File: src/rtl/cbus_sram_responder_pkg.sv
// rtl/cbus_sram_responder_pkg.sv - shared cache-bus types and responder helpers
// Contents: cbus_req_t / cbus_resp_t transaction structs, axi_len_t burst
// length, MSIZE*/MLEN* encodings, responder FSM state enum, and helpers that
// validate a burst length and turn it into the address wrap mask.
package cbus_sram_responder_pkg;

  typedef logic [3:0] axi_len_t;

  localparam logic [2:0] MSIZE1 = 3'd0;
  localparam logic [2:0] MSIZE2 = 3'd1;
  localparam logic [2:0] MSIZE4 = 3'd2;

  localparam axi_len_t MLEN1  = 4'd0;
  localparam axi_len_t MLEN2  = 4'd1;
  localparam axi_len_t MLEN4  = 4'd3;
  localparam axi_len_t MLEN8  = 4'd7;
  localparam axi_len_t MLEN16 = 4'd15;

  typedef struct packed {
    logic        valid;
    logic        is_write;
    logic [2:0]  size;
    logic [31:0] addr;
    logic [3:0]  strobe;
    logic [31:0] data;
    axi_len_t    len;
  } cbus_req_t;

  typedef struct packed {
    logic        ready;
    logic        last;
    logic [31:0] data;
  } cbus_resp_t;

  typedef enum logic [1:0] {IDLE, RD, WR, DONE} cbus_rsp_state_t;

  function automatic logic len_legal(input axi_len_t len);
    return (len == MLEN1) || (len == MLEN2) || (len == MLEN4) ||
           (len == MLEN8) || (len == MLEN16);
  endfunction

  // Legal lengths are 2^n-1, so the length itself is the mask of counting
  // address bits; an illegal length collapses to a single beat.
  function automatic axi_len_t wrap_mask(input axi_len_t len);
    return len_legal(len) ? len : MLEN1;
  endfunction

endpackage

File: src/rtl/cbus_sram_responder_lfsr8.sv
// rtl/cbus_sram_responder_lfsr8.sv - 8-bit maximal LFSR used as a beat-stall source
// Ports:
//   clk_i   in   clock
//   rst_i   in   asynchronous active-high reset, loads SEED
//   lfsr_o  out  current LFSR state; bit 0 requests a stall this cycle
module cbus_lfsr8 #(
  parameter logic [7:0] SEED = 8'hA5
) (
  input  logic       clk_i,
  input  logic       rst_i,
  output logic [7:0] lfsr_o
);

  logic [7:0] lfsr_q;
  logic [7:0] lfsr_d;

  // Fibonacci form of x^8 + x^6 + x^5 + x^4 + 1.
  assign lfsr_d = {lfsr_q[6:0], lfsr_q[7] ^ lfsr_q[5] ^ lfsr_q[4] ^ lfsr_q[3]};

  always_ff @(posedge clk_i or posedge rst_i) begin
    if (rst_i) lfsr_q <= SEED;
    else       lfsr_q <= lfsr_d;
  end

  assign lfsr_o = lfsr_q;

endmodule

File: src/rtl/cbus_sram_responder.sv
// rtl/cbus_sram_responder.sv - cache-bus responder backed by a 1-cycle synchronous SRAM
// Optional macro: CBUS_RESP_STALL_EN inserts LFSR-driven gaps between beats.
// Ports:
//   clk        in   clock
//   reset      in   asynchronous active-high reset
//   creq       in   cbus_req_t request (valid, is_write, size, addr, strobe, data, len)
//   cresp      out  cbus_resp_t response (ready, last, data)
//   mem_en     out  SRAM access enable
//   mem_we     out  SRAM byte write enables
//   mem_addr   out  SRAM word address
//   mem_wdata  out  SRAM write data
//   mem_rdata  in   SRAM read data, valid the cycle after a read
//   err_proto  out  sticky protocol-violation flag
module cbus_sram_responder
  import cbus_sram_responder_pkg::*;
#(
  parameter int         MEM_AW    = 16,
  parameter logic [7:0] LFSR_SEED = 8'hA5
) (
  input  logic              clk,
  input  logic              reset,
  input  cbus_req_t         creq,
  output cbus_resp_t        cresp,
  output logic              mem_en,
  output logic [3:0]        mem_we,
  output logic [MEM_AW-1:0] mem_addr,
  output logic [31:0]       mem_wdata,
  input  logic [31:0]       mem_rdata,
  output logic              err_proto
);

  cbus_rsp_state_t   state_q;
  logic [MEM_AW-1:0] base_q;
  axi_len_t          len_q;
  logic [4:0]        cnt_q;     // RD: reads issued; WR: beats written
  axi_len_t          pres_q;    // RD: beats handed to the initiator
  logic              rvalid_q;  // a read was issued last cycle
  logic              bufv_q;    // read data parked while a beat is stalled
  logic [31:0]       buf_q;
  logic              err_q;
  logic              stall;

`ifdef CBUS_RESP_STALL_EN
  logic [7:0] lfsr;
  logic [6:0] unused_lfsr;

  cbus_lfsr8 #(.SEED(LFSR_SEED)) u_lfsr (
    .clk_i  (clk),
    .rst_i  (reset),
    .lfsr_o (lfsr)
  );

  assign stall       = lfsr[0];
  assign unused_lfsr = lfsr[7:1];
`else
  logic [7:0] unused_seed;

  assign stall       = 1'b0;
  assign unused_seed = LFSR_SEED;
`endif

  logic unused_bits;
  assign unused_bits = ^{creq.size, creq.addr[31:MEM_AW+2], creq.addr[1:0]};

  // Low address bits selected by the mask count and wrap; upper bits hold.
  logic [3:0]        low_sum;
  logic [MEM_AW-1:0] beat_addr;
  assign low_sum   = base_q[3:0] + cnt_q[3:0];
  assign beat_addr = {base_q[MEM_AW-1:4], (base_q[3:0] & ~len_q) | (low_sum & len_q)};

  logic rd_issue;
  logic rd_present;
  logic wr_beat;
  assign rd_issue   = (state_q == RD) && (cnt_q <= {1'b0, len_q}) && !stall;
  assign rd_present = (state_q == RD) && (rvalid_q || bufv_q) && !stall;
  // A dropped valid suppresses the write in the same cycle it is seen.
  assign wr_beat    = (state_q == WR) && creq.valid && !stall;

  assign mem_en     = rd_issue || wr_beat;
  assign mem_we     = wr_beat ? creq.strobe : 4'b0000;
  assign mem_wdata  = wr_beat ? creq.data : 32'd0;
  assign mem_addr   = mem_en ? beat_addr : '0;

  assign cresp.ready = rd_present || wr_beat;
  assign cresp.last  = (rd_present && (pres_q == len_q)) ||
                       (wr_beat && (cnt_q[3:0] == len_q));
  assign cresp.data  = rd_present ? (bufv_q ? buf_q : mem_rdata) : 32'd0;
  assign err_proto   = err_q;

  always_ff @(posedge clk or posedge reset) begin
    if (reset) begin
      state_q  <= IDLE;
      base_q   <= '0;
      len_q    <= MLEN1;
      cnt_q    <= 5'd0;
      pres_q   <= 4'd0;
      rvalid_q <= 1'b0;
      bufv_q   <= 1'b0;
      buf_q    <= 32'd0;
      err_q    <= 1'b0;
    end else begin
      case (state_q)
        IDLE: begin
          if (creq.valid) begin
            base_q   <= creq.addr[MEM_AW+1:2];
            len_q    <= wrap_mask(creq.len);
            cnt_q    <= 5'd0;
            pres_q   <= 4'd0;
            rvalid_q <= 1'b0;
            bufv_q   <= 1'b0;
            if (!len_legal(creq.len)) err_q <= 1'b1;
            state_q  <= creq.is_write ? WR : RD;
          end
        end
        RD: begin
          if (rd_present && cresp.last) begin
            rvalid_q <= 1'b0;
            bufv_q   <= 1'b0;
            state_q  <= DONE;
          end else if (!creq.valid) begin
            rvalid_q <= 1'b0;
            bufv_q   <= 1'b0;
            err_q    <= 1'b1;
            state_q  <= IDLE;
          end else begin
            rvalid_q <= rd_issue;
            if (rd_issue) cnt_q <= cnt_q + 5'd1;
            if (rd_present) begin
              pres_q <= pres_q + 4'd1;
              bufv_q <= 1'b0;
            end else if (stall && rvalid_q) begin
              // Data arriving during a stall would be lost; park it.
              buf_q  <= mem_rdata;
              bufv_q <= 1'b1;
            end
          end
        end
        WR: begin
          if (!creq.valid) begin
            err_q   <= 1'b1;
            state_q <= IDLE;
          end else if (wr_beat) begin
            if (cresp.last) state_q <= DONE;
            else            cnt_q   <= cnt_q + 5'd1;
          end
        end
        DONE: begin
          state_q <= IDLE;
        end
        default: begin
          state_q <= IDLE;
        end
      endcase
    end
  end

endmodule

File: config.mk
export PLATFORM = asap7
export DESIGN_NAME = cbus_sram_responder
export DESIGN_NICKNAME = d
export VERILOG_FILES = /design/src/rtl/cbus_sram_responder_pkg.sv /design/src/rtl/cbus_sram_responder_lfsr8.sv /design/src/rtl/cbus_sram_responder.sv
export SDC_FILE = /design/constraint.sdc
export NUM_CORES = 1
export LEC_CHECK = 0
export BUFFER_PORTS_ARGS = -buffer_cell BUFx2_ASAP7_75t_R
export CAP_MARGIN = 20
export CORE_MARGIN = 1.5
export CORE_UTILIZATION = 44
export CORNER = TC
export DETAILED_ROUTE_END_ITERATION = 16
export HOLD_SLACK_MARGIN = 10.0
export PLACE_DENSITY = 0.8
export RECOVER_POWER = 50
export SETUP_SLACK_MARGIN = 15.0
export SLEW_MARGIN = 20
export SYNTH_ARGS = -nofsm -noshare
export SYNTH_HDL_FRONTEND = slang
export SYNTH_SLANG_ARGS = --single-unit
File: constraint.sdc
# times in ps, capacitances in fF
create_clock -name clk -period 375 [get_ports clk]
set_input_delay 18.75 -clock clk [delete_from_list [all_inputs] [get_ports clk]]
set_output_delay 18.75 -clock clk [all_outputs]
set_load 10 [all_outputs]
Word-level counts from Yosys, hierarchy flattened
Cells that the tools add are included.
Widths: inputs -> output; s select.
- $lt $le $gt $ge: 1
- reductions and logical operators: 25
- bitwise logic cells: 4
- add/sub/neg operators: 3
- shifts and indexed selects: 0
- divide/modulo/power cells: 0
- eq/ne operators: 22
- mux-type cells: 40
- multiply operators: 0
- operator list (operator ; number):
    $mux 32 ; 3
    $mux 5 ; 7
    $mux 4 ; 6
    $mux 16 ; 1
    $pmux 5 s3 ; 1
    $mux 2 ; 7
    $ne 2x2->1 const B ; 6
    $mux 1 ; 10
    $and 4x4->4 ; 2
    $eq 4x4->1 ; 2
    $logic_or 1x1->1 ; 8
    $pmux 2 s4 ; 1
    $pmux 4 s2 ; 1
    $reduce_and 4->1 ; 2
    $reduce_and 8->1 ; 1
    $logic_and 1x1->1 ; 6
    $ne 2x1->1 const B ; 3
    $ne 3x2->1 const B ; 2
    $add 5x1->5 const B ; 1
    $le 5x4->1 ; 1
    $reduce_and 5->1 ; 1
    $add 4x1->4 const B ; 1
    $add 4x4->4 ; 1
    $eq 2x2->1 const B ; 2
    17 further kinds ; 19
- word-level logic and storage cells: 103
- flip-flop bits (word level): 34
- bits in latches: 0
- input port bits: 111
- bits in writable memories: 0
- ROM bits: 0
- memories: 0

Longest topological paths before layout
Gate-level depths: netlist of run 1.
- depth in word-level cells: 8
- depth in mapped cells: 8

Worst setup path before layout of run 1
OpenSTA, ideal clock, no wires.
- kind: register to output
- start point: register cnt_q[1]
- end point: output port mem_addr[0]
- setup slack: 45.2 ps
- arrival: 311.1 ps
- stages on the path, launching flop included: 8
- cells stage by stage: DFFASRHQNx1 -> INVx1 -> AO22x1 -> OAI21x1 -> AND3x1 -> AOI21x1 -> INVx2 -> AND3x1
- longest elaborated chain between the ends: 4
- RTL lines (what ; line ; RTL):
    start: declaration ; cbus_sram_responder.sv:35 ; logic [4:0] cnt_q;
    start signal: assignment ; cbus_sram_responder.sv:127 ; if (rd_issue) cnt_q <= cnt_q + 5'd1;
    start signal: assignment ; cbus_sram_responder.sv:144 ; else cnt_q <= cnt_q + 5'd1;
    $le 5x4->1 ; cbus_sram_responder.sv:74 ; assign rd_issue = (state_q == RD) && (cnt_q <= {1'b0, len_q}) && !stall;
    $logic_and 1x1->1 ; cbus_sram_responder.sv:74 ;
    $logic_or 1x1->1 ; cbus_sram_responder.sv:79 ; assign mem_en = rd_issue || wr_beat;
    via mem_en ; cbus_sram_responder.sv:24 ; output logic mem_en,
    $mux 16 ; cbus_sram_responder.sv:82 ; assign mem_addr = mem_en ? beat_addr : '0;
    end: declaration ; cbus_sram_responder.sv:26 ; output logic [MEM_AW-1:0] mem_addr,
The timed path passes the listed nets, and every way through them passes these cells.

Worst setup path after layout of run 1
- start point: register pres_q[0]
- end point: register cnt_q[3]
- longest elaborated chain between the ends: 6
- elaborated cells on any way between the ends: 7
- those cells by class: eq/ne (3); reduce/logical (4)
- RTL lines (what ; line ; RTL):
    start: declaration ; cbus_sram_responder.sv:36 ; axi_len_t pres_q;
    start signal: assignment ; cbus_sram_responder.sv:129 ; pres_q <= pres_q + 4'd1;
    $eq 4x4->1 (*) ; cbus_sram_responder.sv:85 ; assign cresp.last = (rd_present && (pres_q == len_q)) ||
    $logic_and 1x1->1 (*) ; cbus_sram_responder.sv:85 ;
    $logic_or 1x1->1 (*) ; cbus_sram_responder.sv:85 ;
    $logic_and 1x1->1 ; cbus_sram_responder.sv:116 ; if (rd_present && cresp.last) begin
    $ne 2x2->1 (no line) ; -- ;
    $reduce_and 8->1 (no line) (*) ; -- ;
Mark *: on every way between the ends. The rest lies on a longest branch, timed or not.
A chain may end at the register's enable or synchronous reset.

==> reports/results.ini, run 1 <==
[grt]
overflow=0
track_usage_pct=9.222
grt_pass1_wl_mm=1.785
grt_pass1_vias=3311
grt_max_degree=38

[die]
dieArea_um2=147.5
fp-row-count=33
coreArea_um2=81.31
fp.dieW_um=12.14
io_pins=199
start_util_pct=45.24
die_y_um=12.14

[synth]
seq_area_frac_synth_pct=34.01
yosysWarnings=1
synthTopCellsByArea=DFFASRHQNx1, AND2x2, NAND2x1, OA21x2, NOR2x1
synth_area_um2=36.79
netlist-cell-type-count=35
synthCells=292
yosysTopAreaCell=DFFASRHQNx1
synth_top_area_share_pct=34.01
avgSynthCellArea_um2=0.1260
ys_ff_latch=33

[setup_path]
r2r-start=pres_q[0]
criticalPathCategory=reg -> reg
crit_required_ps=409
critPathMaxFanout=8
reg2reg_depth=6
rr_endpoint=cnt_q[3]
arrival_ps=389
startpoint_type=flop
end_kind=flop
reg2reg_setup_slack_ps=19

[detailed_routing]
ant_nets=0
drc=0
route.m4.wl_um=201
wl_per_cell_um=1.911
drtIter0Drc=60
wl_m3_um=492
vias=3670
wirelength_mm=1.181
routed_via_density=5.939
first_pass_iters=3
wl_m2_um=455
top_layer_used=M5

[pwr]
leakagePower_uw=0.05323
ir_drop_uv=2542
power_density_mw_per_mm2=8866

[placed_design]
port_buffers=179
post_dp_cell_area_um2=52.39
dp_cells=560
place.gp.congestion=0.5693
dp_hpwl_um=940.9

[hold_path]
hold_start=creq[75]
hp-class=in -> reg
hold-path-cell-count=4
whs_endpoint=state_q[0]

[finish]
design_area_um2=57.15
areaGrowthSynthToFinish_pct=55.37
final_common_cell=BUFx2
layout_common_cells=BUFx2, AND2x2, DFFASRHQNx1, TIEHIx1, NAND2x1
fin_nets=665
instances_no_fill=618
n_antenna_cell=0
drive_above_1_share_pct=65.94

[clock_network]
cts_max_path_buffers=2
root_buffer=BUFx2
htreeDepth=2
clock-sinks=33
clk_pin_slew_ps=33
cts_buffers=5
cts_tree=done
clock_latency_ps=52

[sta]
final-max-slew-violation-count=0
worstMarginPinSlew_ps=149.1
fin_setup_tns_ps=0
fin_skew_ps=4.925
layout_min_cycle_time_ps=355.6
rsz0062_at_grt=yes
final-setup-viol-count=0
max_freq_mhz=2812
period_share_pct=94.83
relSlewSlack_pct=53.41
hold_viol_final=0

[outcome]
status=finished clean

[run]
drv_cap=0

==> cells in the mapped netlist (all sizes together) <==
library cell	count
AND2	72
DFFASRHQN	33
NAND2	28
INV	24
OA21	18
BUF	17
NOR2	15
AND3	11
AO21	9
AO22	7
OR2	7
OR3	7
OA211	6
OAI21	6
XNOR2	6
AOI21	5
OAI22	4
AND4	3
OR4	3
AO221	2
AOI22	2
FA	2
OR5	2
AO32	1
TIEHI	1
XOR2	1
==> cell families (layout without fill, tap and decap cells) <==
group,after synthesis,count (layout),synth area share (%)
compound gates,60,60,18.63
xor+xnor,7,7,3.092
other cells,1,33,0.1189
fa+ha+maj,2,2,1.110
buf+inv,41,269,6.976
flops,33,33,34.01
simple gates,148,148,36.07
==> flip-flops by register name, indices dropped and copies added (netlist names) <==
name and flops:
pres_q 4, base_q 16, err_proto 1, len_q 4, cnt_q 5, state_q 2
rvalid_q 1
==> through the flow <==
stage | hold WS (ps) | total power [uW] | worst slack (ps) | utilization [%]
after floorplan | 25.49 | 373.5 | 45.18 | -
after global placement | 44.36 | 421.1 | 53.62 | 64.43
after detailed placement | 45.88 | 423.7 | 50.03 | 64.43
after CTS | 12.14 | 500.2 | 17.45 | 69.93
after global routing | 10.30 | 522.4 | 9.208 | 70.29
final | 13.49 | 506.7 | 19.37 | 70.29
==> power by group <==
part,switching (uW),internal (uW)
sequential,22.3,114
combinational,184,127
clock,35.7,23.8
==> routing by layer <==
layer / vias to the layer above / global-route usage (%)
M1: 1434 / -
M2: 1904 / 21.31
M3: 290 / 16.74
M4: 42 / 5.775
M5: 0 / 1.514
M6: 0 / 0
M7: - / 0
==> repair_timing <==
| item | in CTS | in global routing |
|---|---|---|
| hold buffers | 43 | 0 |
| cloned | 0 | 0 |
| gates resized for setup | 13 | 14 |
| pin swaps | 1 | 0 |
| setup buffers | 6 | 2 |
| endpoints found under the setup margin | 16 | 38 |
| hold endpoints to repair | 55 | 0 |
==> worst max-delay path: stages (launching register included) <==
cell and delay, ps:
DFFASRHQNx1 96, XNOR2x1 36, AND4x2 41, NAND2x1 25, OA211x2 59, NAND2x1 37, AO221x2 41
==> layout make-up <==
class / count / area (um2)
Tap cell: 66 / 1.925
Clock inverter: 1 / 0.08748
Fill cell: 437 / 24.16
Multi-Input combinational cell: 217 / 21.55
Timing Repair Buffer: 238 / 18.01
Tie cell: 33 / 1.443
Sequential cell: 33 / 12.51
Clock buffer: 6 / 0.5395
Inverter: 24 / 1.094
==> how the worst max path moves through the flow <==
stage	startpoint	cells past startpoint	end
finish	pres_q[0]	6	cnt_q[3]
global route	cnt_q[0]	9	mem_addr[2]
CTS	cnt_q[0]	9	mem_addr[12]
detailed placement	pres_q[0]	6	cnt_q[3]
global placement	cnt_q[0]	8	mem_addr[13]
floorplan	cnt_q[1]	7	mem_addr[0]
Power figures use the tool's default switching activity.
==> run 2: changes to the inputs <==
--- a/config.mk
+++ b/config.mk
@@ -12,7 +12,7 @@
 export CORNER = TC
 export DETAILED_ROUTE_END_ITERATION = 16
 export HOLD_SLACK_MARGIN = 10.0
-export PLACE_DENSITY = 0.8
+export PLACE_DENSITY = 0.91
 export RECOVER_POWER = 50
 export SETUP_SLACK_MARGIN = 15.0
 export SLEW_MARGIN = 20
==> reports/results.ini, run 2 (synthesis results as in run 1) <==
[outcome]
status=finished clean  ; unchanged

[sta]
fin_ws_ps=18.04  ; was 19.37 ps
fin_skew_ps=5.680  ; was 4.925 ps
max_freq_mhz=2801  ; was 2812 MHz
worstMarginPinSlew_ps=155.2  ; was 149.1 ps
layout_min_cycle_time_ps=357.0  ; was 355.6 ps
fin_setup_tns_ps=0  ; unchanged
final-max-slew-violation-count=0  ; unchanged
period_share_pct=95.19  ; was 94.83%
hold_slack_ps=17.82  ; was 13.49 ps
final-setup-viol-count=0  ; unchanged
rsz0062_at_grt=yes  ; unchanged
hold_viol_final=0  ; unchanged
relSlewSlack_pct=51.49  ; was 53.41%

[setup_path]
critPathMaxFanout=5  ; was 8
cp-endpoint=mem_addr[2]  ; was cnt_q[3]
end_kind=primary output  ; was flop
reg2reg_setup_slack_ps=28  ; was 19 ps
r2r-start=len_q[3]  ; was pres_q[0]
crit_start=cnt_q[2]  ; was pres_q[0]
crit_required_ps=356  ; was 409 ps
arrival_ps=338  ; was 389 ps
criticalPathCategory=reg -> out  ; was reg -> reg
reg2reg_depth=7  ; was 6
startpoint_type=flop  ; unchanged
rr_endpoint=cnt_q[3]  ; unchanged

[finish]
top_register=base_q  ; unchanged
layout_common_cells=BUFx2, AND2x2, DFFASRHQNx1, TIEHIx1, NAND2x1  ; unchanged
drive_above_1_share_pct=66.07  ; was 65.94%
final_common_cell=BUFx2  ; unchanged
fin_util_pct=70.68  ; was 70.29%
num-fill-cells=410  ; was 437
areaGrowthSynthToFinish_pct=56.24  ; was 55.37%
largest_reg_flops=16  ; unchanged
instances_no_fill=623  ; was 618
reg_top3=base_q x16, cnt_q x5  ; unchanged
n_antenna_cell=0  ; unchanged
fin_nets=669  ; was 665

[run]
drv_cap=0  ; unchanged

[clock_network]
clock-sinks=33  ; unchanged
htreeDepth=2  ; unchanged
cts_max_path_buffers=2  ; unchanged
cts_buffers=5  ; unchanged
root_buffer=BUFx2  ; unchanged
cts_tree=done  ; unchanged
clock_latency_ps=53  ; was 52 ps
clk_pin_slew_ps=32  ; was 33 ps

[placed_design]
place.gp.congestion=0.5600  ; was 0.5693
port_buffers=179  ; unchanged
dp_cells=563  ; was 560
dp_slack_ps=48.82  ; was 50.03 ps
dp_hpwl_um=967.1  ; was 940.9 um

[grt]
grt_pass1_vias=3562  ; was 3,311
overflow=0  ; unchanged
grt_max_degree=38  ; unchanged
track_usage_pct=9.562  ; was 9.222%
grt_pass1_wl_mm=1.828  ; was 1.785 mm

[detailed_routing]
ant_nets=0  ; unchanged
wl_per_cell_um=1.944  ; was 1.911 um
wirelength_mm=1.211  ; was 1.181 mm
routed_via_density=6.106  ; was 5.939
first_pass_iters=4  ; was 3
drtIter0Drc=82  ; was 60
drc=0  ; unchanged
vias=3804  ; was 3,670

[die]
fp.dieW_um=12.14  ; unchanged
dieArea_um2=147.5  ; unchanged
io_pins=199  ; unchanged
coreArea_um2=81.31  ; unchanged
fp-row-count=33  ; unchanged
start_util_pct=45.24  ; unchanged
die_y_um=12.14  ; unchanged

[pwr]
leakagePower_uw=0.05346  ; was 0.05323 uW
ir_drop_uv=2465  ; was 2542 uV
power_density_mw_per_mm2=9147  ; was 8866 mW/mm2

[hold_path]
hp-class=in -> reg  ; unchanged

==> run 2: cell count changes in the layout (fill, tap and decap cells not counted), sizes merged <==
cell | previous run | this run
INV | 25 | 24
BUF | 244 | 250
==> run 2: routing by layer <==
layer | vias up | GRT usage (%) | share of wire [%] | wire length [um]
M6 | 0 | 0 | 0 | 0
M4 | 57 | 4.198 | 15 | 177
M3 | 350 | 18.95 | 46 | 553
M1 | 1444 | - | - | -
M2 | 1953 | 21.36 | 36 | 441
M5 | 0 | 2.093 | 3.1 | 37
M7 | - | 0 | 0 | 0
==> run 2: worst min path at each step <==
stage | from | end | cells past startpoint | slack, ps
3_3_place_gp | creq[3] | len_q[3] | 2 | 44
4_1_cts | reset | base_q[8] | 4 | 15
3_5_place_dp | creq[3] | len_q[3] | 2 | 44
5_1_grt | creq[42] | base_q[0] | 4 | 15
2_1_floorplan | creq[0] | len_q[0] | 1 | 25
6_report | creq[48] | base_q[6] | 4 | 18
==> run 2: layout make-up <==
type	instances	area, um2	area share [%]
multi-input cells	217	21.53	37.47
clock buffers	8	0.9185	1.598
inverters	24	1.094	1.903
flip-flops and latches	33	12.51	21.77
tie cells	33	1.443	2.511
repair buffers	242	18.05	31.41
well taps	66	1.925	3.349
==> run 2: metrics by stage <==
step                cell area, um2  power [uW]
global route                 57.47       539.6
detailed placement           52.65       430.1
CTS                          57.24       520.0
finish                       57.47       525.7
floorplan                    38.19       373.5
global placement             52.65       425.5
==> run 2: repair_timing <==
item	in CTS	in global routing
setup endpoints to repair	13	46
hold endpoints to repair	55	0
hold buffers	44	0
pin swaps	1	0
gates resized for setup	1	15
setup buffers	5	3
==> run 2: critical path, stage by stage, from the launching register on <==
cell         delay (ps)
DFFASRHQNx1          71
INVx2                20
AO22x1               35
OAI21x1              14
AND3x1               24
AOI21x1              22
INVx1                25
OA211x2              42
BUFx3                30
==> run 2: report_power, final <==
part | switching [uW] | total (uW) | internal, uW
registers | 20.6 | 134 | 114
clock network | 35.9 | 78.3 | 42.4
logic | 187 | 313 | 126
